## config.mk

```make
export PLATFORM = ihp-sg13g2
export DESIGN_NAME = traffic_light_fsm_flat
export DESIGN_NICKNAME = d
export VERILOG_FILES = /design/src/rtl/traffic_light_fsm_if.sv /design/src/rtl/traffic_light_fsm.sv /design/src/flat_wrapper.sv
export SDC_FILE = /design/constraint.sdc
export NUM_CORES = 1
export LEC_CHECK = 0
export ABC_CLOCK_PERIOD_IN_PS = 820
export BUFFER_PORTS_ARGS = -buffer_cell sg13g2_buf_2
export CAP_MARGIN = 20
export CORE_AREA = 30 30 100 103
export DETAILED_ROUTE_END_ITERATION = 7
export DIE_AREA = 0 0 130 133
export SLEW_MARGIN = 20
export SYNTH_ARGS = -nofsm -noshare
export SYNTH_HDL_FRONTEND = slang
export SYNTH_SLANG_ARGS = --single-unit
```

## constraint.sdc

```tcl
create_clock -name clock -period 0.82 [get_ports clock]
set_input_delay 0.041 -clock clock [delete_from_list [all_inputs] [get_ports clock]]
set_output_delay 0.041 -clock clock [all_outputs]
set_load 0.05 [all_outputs]
```

## src/rtl/traffic_light_fsm_if.sv

```systemverilog
// Timer handshake between the intersection sequencer (master) and the Timer (slave).
// The master pulses start_timer for one cycle with the interval in value; the Timer
// answers with a one-cycle expired pulse once that interval has elapsed.
interface traffic_light_fsm_if;
  logic       start_timer;
  logic [3:0] value;
  logic       expired;

  modport master (
    output start_timer,
    output value,
    input  expired
  );

  modport slave (
    input  start_timer,
    input  value,
    output expired
  );
endinterface

```

## src/rtl/traffic_light_fsm.sv

```systemverilog
// Intersection sequencing controller. Chooses each light phase and its duration,
// arms the Timer via the handshake interface and advances on the expired pulse.
// Optional night flashing mode is compiled in when TLC_NIGHT_MODE_EN is defined.
module traffic_light_fsm #(
  parameter int unsigned T_BASE = 6,  // main/side base green, seconds
  parameter int unsigned T_EXT  = 3,  // side green extension, seconds
  parameter int unsigned T_YEL  = 2,  // yellow, seconds
  parameter int unsigned T_WALK = 3   // all-red walk, seconds
) (
  input  logic                       clock,
  input  logic                       reset_n,
  traffic_light_fsm_if.master        tmr,
  input  logic                       sensor,
  input  logic                       walk_request,
`ifdef TLC_NIGHT_MODE_EN
  input  logic                       night_mode,
`endif
  output logic [2:0]                 main_lights,
  output logic [2:0]                 side_lights,
  output logic                       walk_light
);

  // A zero interval would make the Timer wrap and count 16 ticks.
  if (T_BASE < 1 || T_BASE > 15 || T_EXT < 1 || T_EXT > 15 ||
      T_YEL < 1 || T_YEL > 15 || T_WALK < 1 || T_WALK > 15) begin : g_param_err
    $error("traffic_light_fsm: every duration parameter must be in 1..15");
  end

  localparam logic [3:0] DurBase = 4'(T_BASE);
  localparam logic [3:0] DurExt  = 4'(T_EXT);
  localparam logic [3:0] DurYel  = 4'(T_YEL);
  localparam logic [3:0] DurWalk = 4'(T_WALK);

  // Lamp codes are {red, yellow, green}.
  localparam logic [2:0] LampRed = 3'b100;
  localparam logic [2:0] LampYel = 3'b010;
  localparam logic [2:0] LampGrn = 3'b001;
  localparam logic [2:0] LampOff = 3'b000;

  typedef enum logic [2:0] {
    StMainGreen,
    StMainYellow,
    StSideGreen,
    StSideGreenExt,
    StSideYellow,
    StWalk
`ifdef TLC_NIGHT_MODE_EN
    , StNightFlash
`endif
  } state_e;

  state_e     state;
  state_e     next_state;
  logic       walk_pending;
  logic       kick;
  logic       advance;
  logic       enter_walk;
  logic [3:0] next_value;
  logic [2:0] next_main;
  logic [2:0] next_side;
  logic       next_walk;
`ifdef TLC_NIGHT_MODE_EN
  logic       flash;
  logic       next_flash;
`endif

  // Transition on an accepted expiry; expiries during kick or a start pulse are ignored.
  always_comb begin
    advance    = !kick && !tmr.start_timer && tmr.expired;
    next_state = state;
`ifdef TLC_NIGHT_MODE_EN
    next_flash = flash;
`endif
    if (advance) begin
      unique case (state)
        StMainGreen: begin
`ifdef TLC_NIGHT_MODE_EN
          if (night_mode) begin
            next_state = StNightFlash;
            next_flash = 1'b0;
          end else
`endif
          if (sensor) begin
            next_state = StMainYellow;
          end else begin
            next_state = StMainGreen;
          end
        end
        StMainYellow:   next_state = StSideGreen;
        StSideGreen:    next_state = sensor ? StSideGreenExt : StSideYellow;
        StSideGreenExt: next_state = StSideYellow;
        StSideYellow:   next_state = walk_pending ? StWalk : StMainGreen;
        StWalk:         next_state = StMainGreen;
`ifdef TLC_NIGHT_MODE_EN
        StNightFlash: begin
          if (night_mode) begin
            next_state = StNightFlash;
            next_flash = !flash;
          end else begin
            next_state = StMainGreen;
          end
        end
`endif
        default:        next_state = StMainGreen;
      endcase
    end
    enter_walk = advance && (next_state == StWalk);
  end

  // Duration and Moore lamp decode of the state being entered.
  always_comb begin
    next_value = DurBase;
    next_main  = LampGrn;
    next_side  = LampRed;
    next_walk  = 1'b0;
    unique case (next_state)
      StMainGreen: begin
        next_value = DurBase;
        next_main  = LampGrn;
        next_side  = LampRed;
      end
      StMainYellow: begin
        next_value = DurYel;
        next_main  = LampYel;
        next_side  = LampRed;
      end
      StSideGreen: begin
        next_value = DurBase;
        next_main  = LampRed;
        next_side  = LampGrn;
      end
      StSideGreenExt: begin
        next_value = DurExt;
        next_main  = LampRed;
        next_side  = LampGrn;
      end
      StSideYellow: begin
        next_value = DurYel;
        next_main  = LampRed;
        next_side  = LampYel;
      end
      StWalk: begin
        next_value = DurWalk;
        next_main  = LampRed;
        next_side  = LampRed;
        next_walk  = 1'b1;
      end
`ifdef TLC_NIGHT_MODE_EN
      StNightFlash: begin
        next_value = 4'd1;
        next_main  = next_flash ? LampOff : LampYel;
        next_side  = next_flash ? LampOff : LampRed;
      end
`endif
      default: begin
        next_value = DurBase;
      end
    endcase
  end

  // Sequencer state, walk latch, Timer handshake and registered lamps.
  always_ff @(posedge clock or negedge reset_n) begin
    if (!reset_n) begin
      state           <= StMainGreen;
      walk_pending    <= 1'b0;
      kick            <= 1'b1;
      tmr.start_timer <= 1'b0;
      tmr.value       <= 4'd0;
      main_lights     <= LampGrn;
      side_lights     <= LampRed;
      walk_light      <= 1'b0;
`ifdef TLC_NIGHT_MODE_EN
      flash           <= 1'b0;
`endif
    end else begin
      // Clear wins only on the entering edge; requests made during WALK are kept.
      if (enter_walk) begin
        walk_pending <= 1'b0;
      end else if (walk_request) begin
        walk_pending <= 1'b1;
      end

      if (kick) begin
        kick            <= 1'b0;
        tmr.start_timer <= 1'b1;
        tmr.value       <= DurBase;
      end else if (advance) begin
        state           <= next_state;
        tmr.start_timer <= 1'b1;
        tmr.value       <= next_value;
        main_lights     <= next_main;
        side_lights     <= next_side;
        walk_light      <= next_walk;
`ifdef TLC_NIGHT_MODE_EN
        flash           <= next_flash;
`endif
      end else begin
        tmr.start_timer <= 1'b0;
      end
    end
  end

endmodule

```

## src/flat_wrapper.sv

```systemverilog
// flat-port wrapper written by rule: the top's interface ports become plain ports
module traffic_light_fsm_flat 
#(
  parameter int unsigned T_BASE = 6,                                  
  parameter int unsigned T_EXT  = 3,                                  
  parameter int unsigned T_YEL  = 2,                    
  parameter int unsigned T_WALK = 3                           
)
  (clock, reset_n, sensor, walk_request, main_lights, side_lights, walk_light, tmr_start_timer, tmr_value, tmr_expired);
  traffic_light_fsm_if tmr_i ();
  input  logic clock;
  input  logic reset_n;
  input  logic sensor;
  input  logic walk_request;
  output logic [2:0] main_lights;
  output logic [2:0] side_lights;
  output logic walk_light;
  output wire logic [$bits(tmr_i.start_timer)-1:0] tmr_start_timer;
  output wire logic [$bits(tmr_i.value)-1:0] tmr_value;
  input wire logic [$bits(tmr_i.expired)-1:0] tmr_expired;
  assign tmr_start_timer = tmr_i.start_timer;
  assign tmr_value = tmr_i.value;
  assign tmr_i.expired = tmr_expired;
  traffic_light_fsm #(.T_BASE(T_BASE), .T_EXT(T_EXT), .T_YEL(T_YEL), .T_WALK(T_WALK)) u_core (.clock(clock), .reset_n(reset_n), .tmr(tmr_i), .sensor(sensor), .walk_request(walk_request), .main_lights(main_lights), .side_lights(side_lights), .walk_light(walk_light));
endmodule
```

# Word level (Yosys, flattened, before mapping)
# Cells that the tools add are included.
# classes
n_eq_ne	9
mux	15
n_bitwise	1
reduce_logical	13
# op_table
op	n
$pmux 3 s2	3
$pmux 3 s5	1
$eq 3x2->1 const B	4
$eq 3x3->1 const B	3
$mux 3	3
$mux 4	2
$eq 3x1->1 const B	2
$mux 1	6
$reduce_or 2->1	3
$reduce_bool 2->1	2
$reduce_or 4->1	1
$logic_and 1x1->1	3
$logic_not 3->1	1
$logic_not 1->1	2
$reduce_and 2->1	1
$not 1->1	1
# totals
regBits	17
in_bits	5
out_inout_bits	12
word_cells	46

# Depth between registers and ports, before layout
# Gate-level depths: netlist of run 1.
# depth
word_depth	9
ltp_mapped	5

# Worst setup path after synthesis of run 1
# OpenSTA, ideal clock, no wires.
# synth_timing
path_type	reg-to-reg
start	register, netlist name u_core.tmr.start_timer
end	register u_core.walk_light
setup_time_ns	0.118
arrival_time_ns	0.737
t_required_ns	0.702
slack_ns	-0.035
stages_incl_launch_ff	5
synth_period_minus_slack_ns	0.855
path_cell_list	dfrbpq_1 > nand3b_1 > buf_4 > nor4_2 > a21o_1
# synth_via
elab_chain_cells	6
elab_cells_between_ends	7
cone_classes	1 x eq/ne; 2 x mux; 4 x reduce/logical
# synth_rtl
item	line_no	rtl
$logic_not 1->1 (*)	traffic_light_fsm.sv:69	advance = !kick && !tmr.start_timer && tmr.expired;
$logic_and 1x1->1 (*) (2 in series)	traffic_light_fsm.sv:69	
$mux 3	traffic_light_fsm.sv:74	if (advance) begin
$eq 3x3->1	traffic_light_fsm.sv:116	unique case (next_state)
$mux 1	traffic_light_fsm.sv:116	
end signal: assignment	traffic_light_fsm.sv:193	walk_light <= next_walk;
end: declaration	traffic_light_fsm.sv:20	output logic walk_light
# Mark *: on every way between the ends. The rest lies on a longest branch, timed or not.
# A chain may end at the register's enable or synchronous reset.

# Worst setup path after layout of run 1
# layout_timing
start	register, netlist name u_core.tmr.start_timer
end	register u_core.state[2]
# layout_via
elab_chain_cells	4
elab_cells_between_ends	5
cone_classes	1 x mux; 4 x reduce/logical
# layout_rtl
item	line_no	rtl
$logic_not 1->1 (*)	traffic_light_fsm.sv:69	
$logic_and 1x1->1 (*) (2 in series)	traffic_light_fsm.sv:69	
$mux 3 or $reduce_and 2->1 (tied branches)	n/a	
end signal: assignment	traffic_light_fsm.sv:164	state <= StMainGreen;
end signal: assignment	traffic_light_fsm.sv:188	state <= next_state;
end: declaration	traffic_light_fsm.sv:52	state_e state;
# Marked as above.

==> flow_summary.json, run 1 <==
{
  "status": "finished, final reports clean",
  "grt_pass1_vias": 643,
  "syn_avg_cell_area_um2": 18.2,
  "cp.arrival_ps": 850,
  "rsz0062_at_grt": "no",
  "fill_cells": 345,
  "grt_usage_pct": 2.24,
  "start_kind": "flop",
  "use_metal2_pct": 4.87,
  "fp-row-count": 19,
  "finalCritPeriodShare_pct": 94.6,
  "cp_max_fo": 6,
  "drtPass1Iterations": 3,
  "die_x_um": 130,
  "hold_viol_final": 0,
  "metal3_usage_pct": 4.15,
  "busiest_layer": "Metal2",
  "ir_drop_uv": 18600,
  "stdcell_area_um2": 1640,
  "cts-root-buf": "buf_4",
  "clk_path_buf_depth": 2,
  "maxSlewHeadroom_pct": 90.6,
  "clkPwrFrac_pct": 17.4,
  "synthToLayoutAreaGrowth_pct": 17.2,
  "maxCapViolCount": 0,
  "setup_tns_ps": 0,
  "cp.required_ps": 890,
  "nets": 110,
  "hp-class": "primary input to asynchronous set/reset pin",
  "yosysWarnings": 1,
  "synth_cell_types": 24,
  "skew_ps": 5.55,
  "grtUsagemetal4_pct": 0,
  "power_frac_comb_pct": 28.6,
  "pwr-share-seq_pct": 54.0,
  "via_per_inst": 5.53,
  "syn_nets": 82,
  "synth_top_area_share_pct": 55.9,
  "worst_pin_slew_ps": 236,
  "hold_slack_ps": 25.8,
  "die_h_um": 133,
  "yosysSeqAreaShare_pct": 55.9,
  "cts_tree": "built",
  "place_area_um2": 1540,
  "yosysTopAreaCell": "dfrbpq_1",
  "antenna_found_initial": 0,
  "switching_share_pct": 29.6,
  "drt-total-wl_mm": 2.58,
  "internal-power_mw": 1.87,
  "num_vias": 586,
  "num_antenna_cells": 0,
  "wl_per_cell_um": 24.3,
  "numCtsBuffers": 5,
  "synth-seq-cells": 16,
  "max_freq_mhz": 1290,
  "start_util_pct": 28.1,
  "htreeDepth": 2,
  "finalSetupViolCount": 0,
  "dieArea_um2": 17300,
  "drt-initial-drc-count": 39,
  "ios": 17,
  "drv_fanout": 0,
  "clk_latency_ps": 190,
  "gp_congestion": 0.500,
  "cts.sinks": 16,
  "p_per_area_nw_per_um2": 1610,
  "drtAntennaViolNets": 0,
  "finalMaxSlewViolations": 0,
  "syn-instance-count": 77,
  "core_area_um2": 5000,
  "grt_pass1_wl_mm": 4.04,
  "syn_area_um2": 1400,
  "dp_hpwl_mm": 2.06,
  "cts.clk_slew.worst_paths_ps": 40,
  "crit_type": "flop to flop",
  "critPathCaptureType": "flop",
  "overflow": 0,
  "utilization_pct": 32.9,
  "io_buffers": 15,
  "drc": 0,
  "postCtsHoldBufs": 0,
  "grt_start_max_net_pins": 9,
  "power.switching_mw": 0.786,
  "leakagePower_nw": 215,
  "finalCriticalPeriod_ps": 776,
  "yosys-top-cells-area": "dfrbpq_1 (56%), a21o_1 (6.3%), buf_8 (3.4%), nand2b_1 (3.2%), o21ai_1 (2.6%)",
  "layout-drive-gt1-share_pct": 25.5,
  "synth_flop_cell": "dfrbpq_1",
  "num_tap_cells": 0
}
logic make-up after synthesis:
group                  Yosys count  share of synthesized area [%]
DFF                             16                           55.9
AOI/OAI and AO/OA               17                           13.2
other                            2                           1.04
and+or+nand+nor                 30                           20.3
buffers and inverters           11                           8.28
muxes                            1                           1.29
metrics by stage:
stage | total power [mW] | setup WS (ps) | instances
after floorplan | 2.01 | 25.5 | 77
after global placement | 2.20 | 31.2 | 97
after detailed placement | 2.21 | 25.6 | 97
after CTS | 2.68 | 13.3 | 105
after global routing | 2.80 | 2.66 | 106
final | 2.65 | 44.0 | 106
critical path, cell delays in order, from the launching register on:
cell	delay, ps
dfrbpq_2	180
nand3b_1	110
buf_1	130
a21o_1	120
a21o_1	120
power by group through the flow:
stage | clock, mW | sequential (mW) | combinational, mW
4_1_cts | 0.477 | 1.43 | 0.773
3_3_place_gp | 0 | 1.43 | 0.762
5_1_grt | 0.505 | 1.46 | 0.836
6_report | 0.461 | 1.43 | 0.758
2_1_floorplan | 0 | 1.58 | 0.431
3_5_place_dp | 0 | 1.44 | 0.768
Yosys cell counts (2+ instances only):
cell type  number
nand2_1         4
nor2_1          3
and2_1          3
inv_1           6
nor2b_1         3
buf_4           2
a22oi_1         3
nor4_1          2
nor3_1          2
dfrbpq_1       16
nand3b_1        2
a21o_1          7
a21oi_1         3
buf_8           2
nand2b_1        5
or2_1           2
o21ai_1         4
nand3_1         2
worst paths after layout:
check / start / endpoint / slack, ps / cells past startpoint
min in group clock: walk_request / u_core.walk_pending$_DFFE_PN0P_ / 30 / 3
worst min register to register: u_core.side_lights[0]$_DFFE_PN0P_ / u_core.side_lights[0]$_DFFE_PN0P_ / 290 / 2
worst max register to register: u_core.tmr.start_timer$_DFF_PN0_ / u_core.state[2]$_DFFE_PN0P_ / 40 / 4
max in group asynchronous: reset_n / u_core.tmr.value[1]$_DFFE_PN0P_ / 490 / 2
worst min-delay path: reset_n / u_core.walk_light$_DFFE_PN0P_ / 30 / 1
worst max-delay path: u_core.tmr.start_timer$_DFF_PN0_ / u_core.state[2]$_DFFE_PN0P_ / 40 / 4
area by class of cell:
| type | count | area (um2) | area share [%] |
|---|---|---|---|
| repair buffers | 26 | 225 | 13.7 |
| clock buffers | 8 | 94.3 | 5.74 |
| flip-flops and latches | 16 | 789 | 48.0 |
| inverters | 6 | 32.7 | 1.99 |
| multi-input cells | 48 | 488 | 29.7 |
| tie cells | 2 | 14.5 | 0.883 |
metal layers:
metal / part of all wire, % / wire (um) / vias up
Metal5: 0 / 0 / -
Metal4: 0.89 / 23 / 0
Metal3: 50 / 1280 / 4
Metal2: 49 / 1270 / 257
Metal1: - / - / 325
state kept, by name, indices dropped and copies added, names as in the netlist:
| name | count |
|---|---|
| u_core.side_lights | 3 |
| u_core.walk_pending | 1 |
| u_core.walk_light | 1 |
| u_core.tmr.value | 3 |
| u_core.kick | 1 |
| u_core.state | 3 |
| u_core.tmr.start_timer | 1 |
| u_core.main_lights | 3 |
placed cells by master (no fill, tap or decap):
cell type and n:
nand3b_1 2, nand2_1 4, a21oi_1 3, a21o_1 7, nand2b_1 5, nor2b_1 3, nor3_1 2, and2_1 3
dfrbpq_2 3, or2_1 2, or2_2 1, tielo 1, buf_2 16, o21ai_1 4, nor4_2 1, a22oi_1 3
mux2_1 1, nand3_1 2, tiehi 1, buf_4 6, nor4_1 2, inv_1 6, nor2_1 3, dfrbpq_1 13
buf_1 12
repair_timing:
action	CTS	global route
hold endpoints to repair	0	0
setup buffers	0	1
gates resized for setup	0	2
setup endpoints to repair	0	7
Note: power is estimated with default switching activity, not from simulation.
==> inputs of run 2 (changes only) <==
--- a/config.mk
+++ b/config.mk
@@ -7,10 +7,9 @@
 export LEC_CHECK = 0
 export ABC_CLOCK_PERIOD_IN_PS = 820
 export BUFFER_PORTS_ARGS = -buffer_cell sg13g2_buf_2
-export CAP_MARGIN = 20
-export CORE_AREA = 30 30 100 103
+export CORE_AREA = 30 30 93 96
 export DETAILED_ROUTE_END_ITERATION = 7
-export DIE_AREA = 0 0 130 133
+export DIE_AREA = 0 0 123 126
 export SLEW_MARGIN = 20
 export SYNTH_ARGS = -nofsm -noshare
 export SYNTH_HDL_FRONTEND = slang
==> run 2 against run 1 <==
Clock skew about the same. Count of clock-buffer cells in the layout unchanged. Clock power down 25%. First-iteration DRC count unchanged. Total power down 4.2%. Flip-flop and latch count unchanged. Cell count unchanged. Fmax down 1.6%. Sequential power about the same. Worst setup slack worse by 13 ps. Register-to-register slack about the same. Combinational power up 2.6%. Critical endpoint is now u_core.walk_light$_DFFE_PN0P_. Largest cell class unchanged. Highest routed layer is now Metal3.
==> flow_summary.json, run 2 (synthesized netlist as in run 1, its figures left out) <==
{
  "worst_pin_slew_ps": 190,
  "drtPass1Iterations": 3,
  "start_kind": "flop",
  "drv_fanout": 0,
  "htreeDepth": 2,
  "die_x_um": 123,
  "cts_tree": "built",
  "finalCritPeriodShare_pct": 96.2,
  "gp_congestion": 0.494,
  "num_tap_cells": 0,
  "finalMaxSlewViolations": 0,
  "critPathCaptureType": "flop",
  "maxSlewHeadroom_pct": 92.4,
  "hold_viol_final": 0,
  "rsz0062_at_grt": "yes",
  "hold_depth": 3,
  "cts-root-buf": "buf_2",
  "grt_usage_pct": 2.36,
  "overflow": 0,
  "start_util_pct": 35.0,
  "utilization_pct": 41.0,
  "max_freq_mhz": 1270,
  "fill_cells": 267,
  "wl_metal3_mm": 1.30,
  "hold_end": "u_core.walk_pending$_DFFE_PN0P_",
  "worst_r2r_startpoint": "u_core.tmr.start_timer$_DFF_PN0_",
  "hold_slack_ps": 31.4,
  "wl_per_cell_um": 23.9,
  "cp_max_fo": 7,
  "regArea_um2": 787,
  "max_stage_delay_ps": 190,
  "finalSetupViolCount": 0,
  "grt_pass1_vias": 649,
  "antenna_found_initial": 0,
  "internal-power_mw": 1.76,
  "switching_share_pct": 30.8,
  "grt_pass1_wl_mm": 3.87,
  "fin_ws_ps": 31.4,
  "num_antenna_cells": 0,
  "cts.sinks": 16,
  "p_total_mw": 2.54,
  "via_per_inst": 5.51,
  "final_common_cell": "buf_2",
  "path_buf_inv": 1,
  "num_vias": 584,
  "status": "finished, final reports clean",
  "core_area_um2": 4010,
  "fp-row-count": 17,
  "power.switching_mw": 0.782,
  "synthToLayoutAreaGrowth_pct": 17.2,
  "top_layer_used": "Metal3",
  "layout-drive-gt1-share_pct": 29.2,
  "multi_input_area_um2": 506,
  "min-delay-start": "walk_request",
  "power_frac_comb_pct": 30.6,
  "critPathSlowestCell": "dfrbpq_2",
  "hp-class": "primary input to flop",
  "clk_path_buf_depth": 2,
  "clk_latency_ps": 190,
  "grt_start_max_net_pins": 9,
  "final_cell_mix": "buf_2 (23), dfrbpq_1 (14), buf_1 (9), a21o_1 (7), inv_1 (6)",
  "pre_cts_slack_ps": 12.2,
  "ir_drop_uv": 8800,
  "dieArea_um2": 15500,
  "io_buffers": 15,
  "nets": 110,
  "drt-initial-drc-count": 39,
  "crit_family": "simple AND/OR/NAND/NOR gates",
  "pwr-share-seq_pct": 55.9,
  "leakagePower_nw": 152,
  "reg2reg_slack_ps": 30,
  "drtAntennaViolNets": 0,
  "numCtsBuffers": 5,
  "die_h_um": 126,
  "drt-total-wl_mm": 2.54,
  "metal4_length_um": 0,
  "skew_ps": 5.62,
  "cts.clk_slew.worst_paths_ps": 50,
  "wl_metal2_mm": 1.24,
  "p_per_area_nw_per_um2": 1550,
  "cp.required_ps": 890,
  "finalCriticalPeriod_ps": 789,
  "clkPwrFrac_pct": 13.5,
  "postCtsHoldBufs": 0,
  "maxCapViolCount": 0,
  "drc": 0,
  "dp_hpwl_mm": 1.91,
  "reg2reg_depth": 4,
  "ios": 17,
  "cp_cell_sequence": "nand3b_1, buf_4, nor4_2, a21o_1",
  "path_depth": 4,
  "rr_endpoint": "u_core.walk_light$_DFFE_PN0P_",
  "crit_type": "flop to flop",
  "cp.arrival_ps": 860
}
-- run 2: changes by cell type in the layout (fill, tap and decap cells not counted) --
cell      before  now
dfrbpq_1      13   14
buf_1         12    9
buf_2         16   23
dfrbpq_2       3    2
nor3_2         0    1
nor4_1         2    1
nor4_2         1    2
buf_4          6    2
nor3_1         2    1
-- run 2: what timing repair did --
item / in CTS / in global routing
setup buffers: 1 / 2
endpoints found under the setup margin: 2 / 10
cloned: 0 / 0
resized for setup: 1 / 4
pin swaps: 1 / 2
-- run 2: cell type report --
type,count,share of cell area (%)
flip-flops and latches,16,47.9
repair buffers,26,14.3
multi-input cells,48,30.8
tie cells,2,0.883
clock buffers,8,4.08
inverters,6,1.99
-- run 2: layer usage --
metal	GRT usage [%]	up-vias
Metal1	-	322
Metal2	5.44	262
Metal3	4.16	0
Metal4	0	0
Metal5	0	-
-- run 2: stage by stage --
| stage | std cells | cell area (um2) | TNS (ps) |
|---|---|---|---|
| floorplan | 77 | 1400 | 0 |
| detailed placement | 95 | 1530 | 0 |
| CTS | 104 | 1610 | 0 |
| global route | 106 | 1640 | -94.0 |
| finish | 106 | 1640 | 0 |
| global placement | 95 | 1530 | 0 |
-- run 2: how the worst max path moves through the flow --
stage                                   endpoint                             start
6_report           u_core.walk_light$_DFFE_PN0P_  u_core.tmr.start_timer$_DFF_PN0_
5_1_grt        u_core.main_lights[1]$_DFFE_PN0P_  u_core.tmr.start_timer$_DFF_PN0_
4_1_cts        u_core.side_lights[0]$_DFFE_PN0P_  u_core.tmr.start_timer$_DFF_PN0_
3_5_place_dp   u_core.side_lights[1]$_DFFE_PN0P_  u_core.tmr.start_timer$_DFF_PN0_
3_3_place_gp         u_core.state[2]$_DFFE_PN0P_  u_core.tmr.start_timer$_DFF_PN0_
2_1_floorplan      u_core.walk_light$_DFFE_PN0P_  u_core.tmr.start_timer$_DFF_PN0_
-- run 2: power by group through the flow --
| stage | clock network (mW) | logic (mW) | registers, mW |
|---|---|---|---|
| 6_report | 0.344 | 0.778 | 1.42 |
| 5_1_grt | 0.388 | 0.854 | 1.44 |
| 4_1_cts | 0.355 | 0.783 | 1.42 |
| 3_5_place_dp | 0 | 0.774 | 1.43 |
| 3_3_place_gp | 0 | 0.769 | 1.43 |
| 2_1_floorplan | 0 | 0.431 | 1.58 |
-- run 2: worst reg2reg max path, delay by kind of cell (launching register included) --
kind            cells  stage delay, ps
compound gates      1             110
simple gates        2             250
flops               1             190
buf+inv             1             120
==> inputs of run 3 (changes only) <==
--- a/config.mk
+++ b/config.mk
@@ -5,8 +5,9 @@
 export SDC_FILE = /design/constraint.sdc
 export NUM_CORES = 1
 export LEC_CHECK = 0
+export ABC_AREA = 1
 export ABC_CLOCK_PERIOD_IN_PS = 820
-export BUFFER_PORTS_ARGS = -buffer_cell sg13g2_buf_2
+export BUFFER_PORTS_ARGS = -buffer_cell sg13g2_buf_1
 export CORE_AREA = 30 30 93 96
 export DETAILED_ROUTE_END_ITERATION = 7
 export DIE_AREA = 0 0 123 126
==> run 3 against run 2 <==
The flow now finishes with violations (negative setup slack). Wire length is 3.4% lower. Global-route usage is 0.064 points lower. First-iteration DRC count is 7.7% lower. Total power is 6.4% lower. Non-clock buffer count is 14 higher. Fmax is 15% lower. Largest cell class unchanged.
==> flow_summary.json, run 3 <==
{
  "antenna_found_initial": 0,
  "via_per_inst": 4.78,
  "core_area_um2": 4010,
  "layout-drive-gt1-share_pct": 28.7,
  "violations": "negative setup slack",
  "dp_cells": 106,
  "finalCritPeriodShare_pct": 112,
  "postCtsHoldBufs": 0,
  "hp-class": "primary input to flop",
  "hold_depth": 3,
  "syn_avg_cell_area_um2": 16.8,
  "die_x_um": 123,
  "overflow": 0,
  "fill_cells": 250,
  "stdcell_area_um2": 1730,
  "dieArea_um2": 15500,
  "htreeDepth": 2,
  "fp-row-count": 17,
  "cpMostUsedCell": "buf_1",
  "yosys-top-cells-area": "dfrbpq_1 (61%), nand2_1 (9.7%), nand3_1 (4.3%), a21oi_1 (3.6%), inv_1 (3.4%)",
  "cts_tree": "built",
  "ir_drop_uv": 9520,
  "synth_commonest_cells": "nand2_1 (17), dfrbpq_1 (16), inv_1 (8)",
  "cp.required_ps": 880,
  "hold_viol_final": 0,
  "syn-instance-count": 76,
  "finalSetupViolCount": 11,
  "ios": 17,
  "maxSlewHeadroom_pct": 90.9,
  "hold_slack_ps": 48.9,
  "die_h_um": 126,
  "io_buffers": 15,
  "num_antenna_cells": 0,
  "yosysTopAreaCell": "dfrbpq_1",
  "drtPass1Iterations": 4,
  "critPathCaptureType": "flop",
  "yosysWarnings": 1,
  "drt-total-wl_mm": 2.45,
  "cts-root-buf": "buf_2",
  "leakagePower_nw": 152,
  "final_common_cell": "buf_1",
  "drc": 0,
  "pre_cts_slack_ps": -147,
  "clk_path_buf_depth": 2,
  "grt_usage_pct": 2.30,
  "drv_fanout": 0,
  "start_kind": "flop",
  "synth_flop_cell": "dfrbpq_1",
  "grt_start_max_net_pins": 9,
  "cp_max_fo": 6,
  "crit_family": "buffers and inverters",
  "skew_ps": 9.66,
  "critPathSlowestCell": "dfrbpq_2",
  "path_depth": 8,
  "p_per_area_nw_per_um2": 1380,
  "maxCapViolCount": 0,
  "synth_cell_types": 21,
  "clk_latency_ps": 180,
  "utilization_pct": 43.1,
  "path_buf_inv": 5,
  "status": "finished, violations left",
  "fin_ws_ps": -102,
  "final_cell_mix": "buf_1 (35), dfrbpq_1 (14), nand2_1 (11), buf_2 (9)",
  "cts.sinks": 16,
  "fin_cells": 122,
  "cp.arrival_ps": 990,
  "rsz0062_at_grt": "yes",
  "gp_congestion": 0.482,
  "num_vias": 583,
  "start_util_pct": 31.8,
  "wl_per_cell_um": 20.1,
  "drt-initial-drc-count": 36,
  "finalMaxSlewViolations": 0,
  "syn_area_um2": 1280,
  "max_stage_delay_ps": 200,
  "syn_nets": 81,
  "num_tap_cells": 0,
  "synthToLayoutAreaGrowth_pct": 35.4,
  "synth-seq-cells": 16,
  "grt_pass1_vias": 641,
  "drtAntennaViolNets": 0,
  "cp_cell_sequence": "inv_4, nand3_1, buf_4, buf_8, nor3_2, buf_1, buf_1, o21ai_1",
  "crit_type": "flop to flop",
  "place_area_um2": 1510,
  "yosysSeqAreaShare_pct": 61.5,
  "synth_most_common_cell": "nand2_1",
  "numCtsBuffers": 5,
  "grt_pass1_wl_mm": 3.78,
  "finalCriticalPeriod_ps": 922,
  "synth_top_area_share_pct": 61.5,
  "dp_hpwl_mm": 1.89,
  "cts.clk_slew.worst_paths_ps": 50,
  "nets": 126,
  "reg2reg_depth": 8,
  "max_freq_mhz": 1080,
  "worst_pin_slew_ps": 228
}
-- run 3: changes by cell type in the layout (fill, tap and decap cells not counted), moves of 4 or more --
cell      before  now
a21o_1         7    1
nand3_1        2    6
buf_2         23    9
nand2_2        0    7
nand2_1        4   11
buf_1          9   35
nand2b_1       5    1
-- run 3: final cells by class --
class                   count  area (um2)  share of cell area, %
inverters                  11        74.4                   4.31
clock buffers               8        67.1                   3.89
repair buffers             40         345                   20.0
tie cells                   2        14.5                  0.840
multi-input cells          45         439                   25.4
flip-flops and latches     16         787                   45.6
-- run 3: worst paths after layout --
path                                                        from  slack (ps)                               to
worst max-delay path            u_core.tmr.start_timer$_DFF_PN0_        -100    u_core.walk_light$_DFFE_PN0P_
worst min-delay path                                walk_request          50  u_core.walk_pending$_DFFE_PN0P_
worst max register to register  u_core.tmr.start_timer$_DFF_PN0_        -100    u_core.walk_light$_DFFE_PN0P_
worst min register to register   u_core.tmr.value[1]$_DFFE_PN0P_         280  u_core.tmr.value[1]$_DFFE_PN0P_
max in group asynchronous                                reset_n         500      u_core.state[0]$_DFFE_PN0P_
min in group asynchronous                                reset_n         190  u_core.tmr.value[0]$_DFFE_PN0P_
-- run 3: per-stage QoR --
stage | power, mW | setup TNS, ps
floorplan | 1.80 | -533
global placement | 2.00 | -814
detailed placement | 2.01 | -1220
CTS | 2.38 | -384
global route | 2.51 | -1400
finish | 2.38 | -556
-- run 3: kinds of logic after synthesis --
kind of cell / share of synthesized area [%]
other cells: 1.14
compound gates: 6.69
buf+inv: 7.11
flops: 61.5
simple gates: 23.6
-- run 3: routing by layer --
| metal | vias up | routed length [um] | track usage [%] |
|---|---|---|---|
| Metal5 | - | 0 | 0 |
| Metal4 | 0 | 44 | 0 |
| Metal3 | 8 | 920 | 3.29 |
| Metal2 | 241 | 1480 | 6.30 |
| Metal1 | 334 | - | - |
-- run 3: where the power goes --
part / total (mW) / internal, mW / switching (mW)
registers: 1.36 / 1.30 / 0.0615
clock network: 0.327 / 0.161 / 0.166
logic: 0.693 / 0.222 / 0.471
total: 2.38 / 1.68 / 0.699
-- run 3: worst min-delay path, cell delays in order --
cell and delay (ps):
buf_1 50, nor2_1 60, nor2_1 40
-- run 3: what timing repair did --
item | in CTS | in global routing
setup endpoints to repair | 12 | 12
setup buffers | 5 | 3
pin swaps | 5 | 4
gates resized for setup | 11 | 10
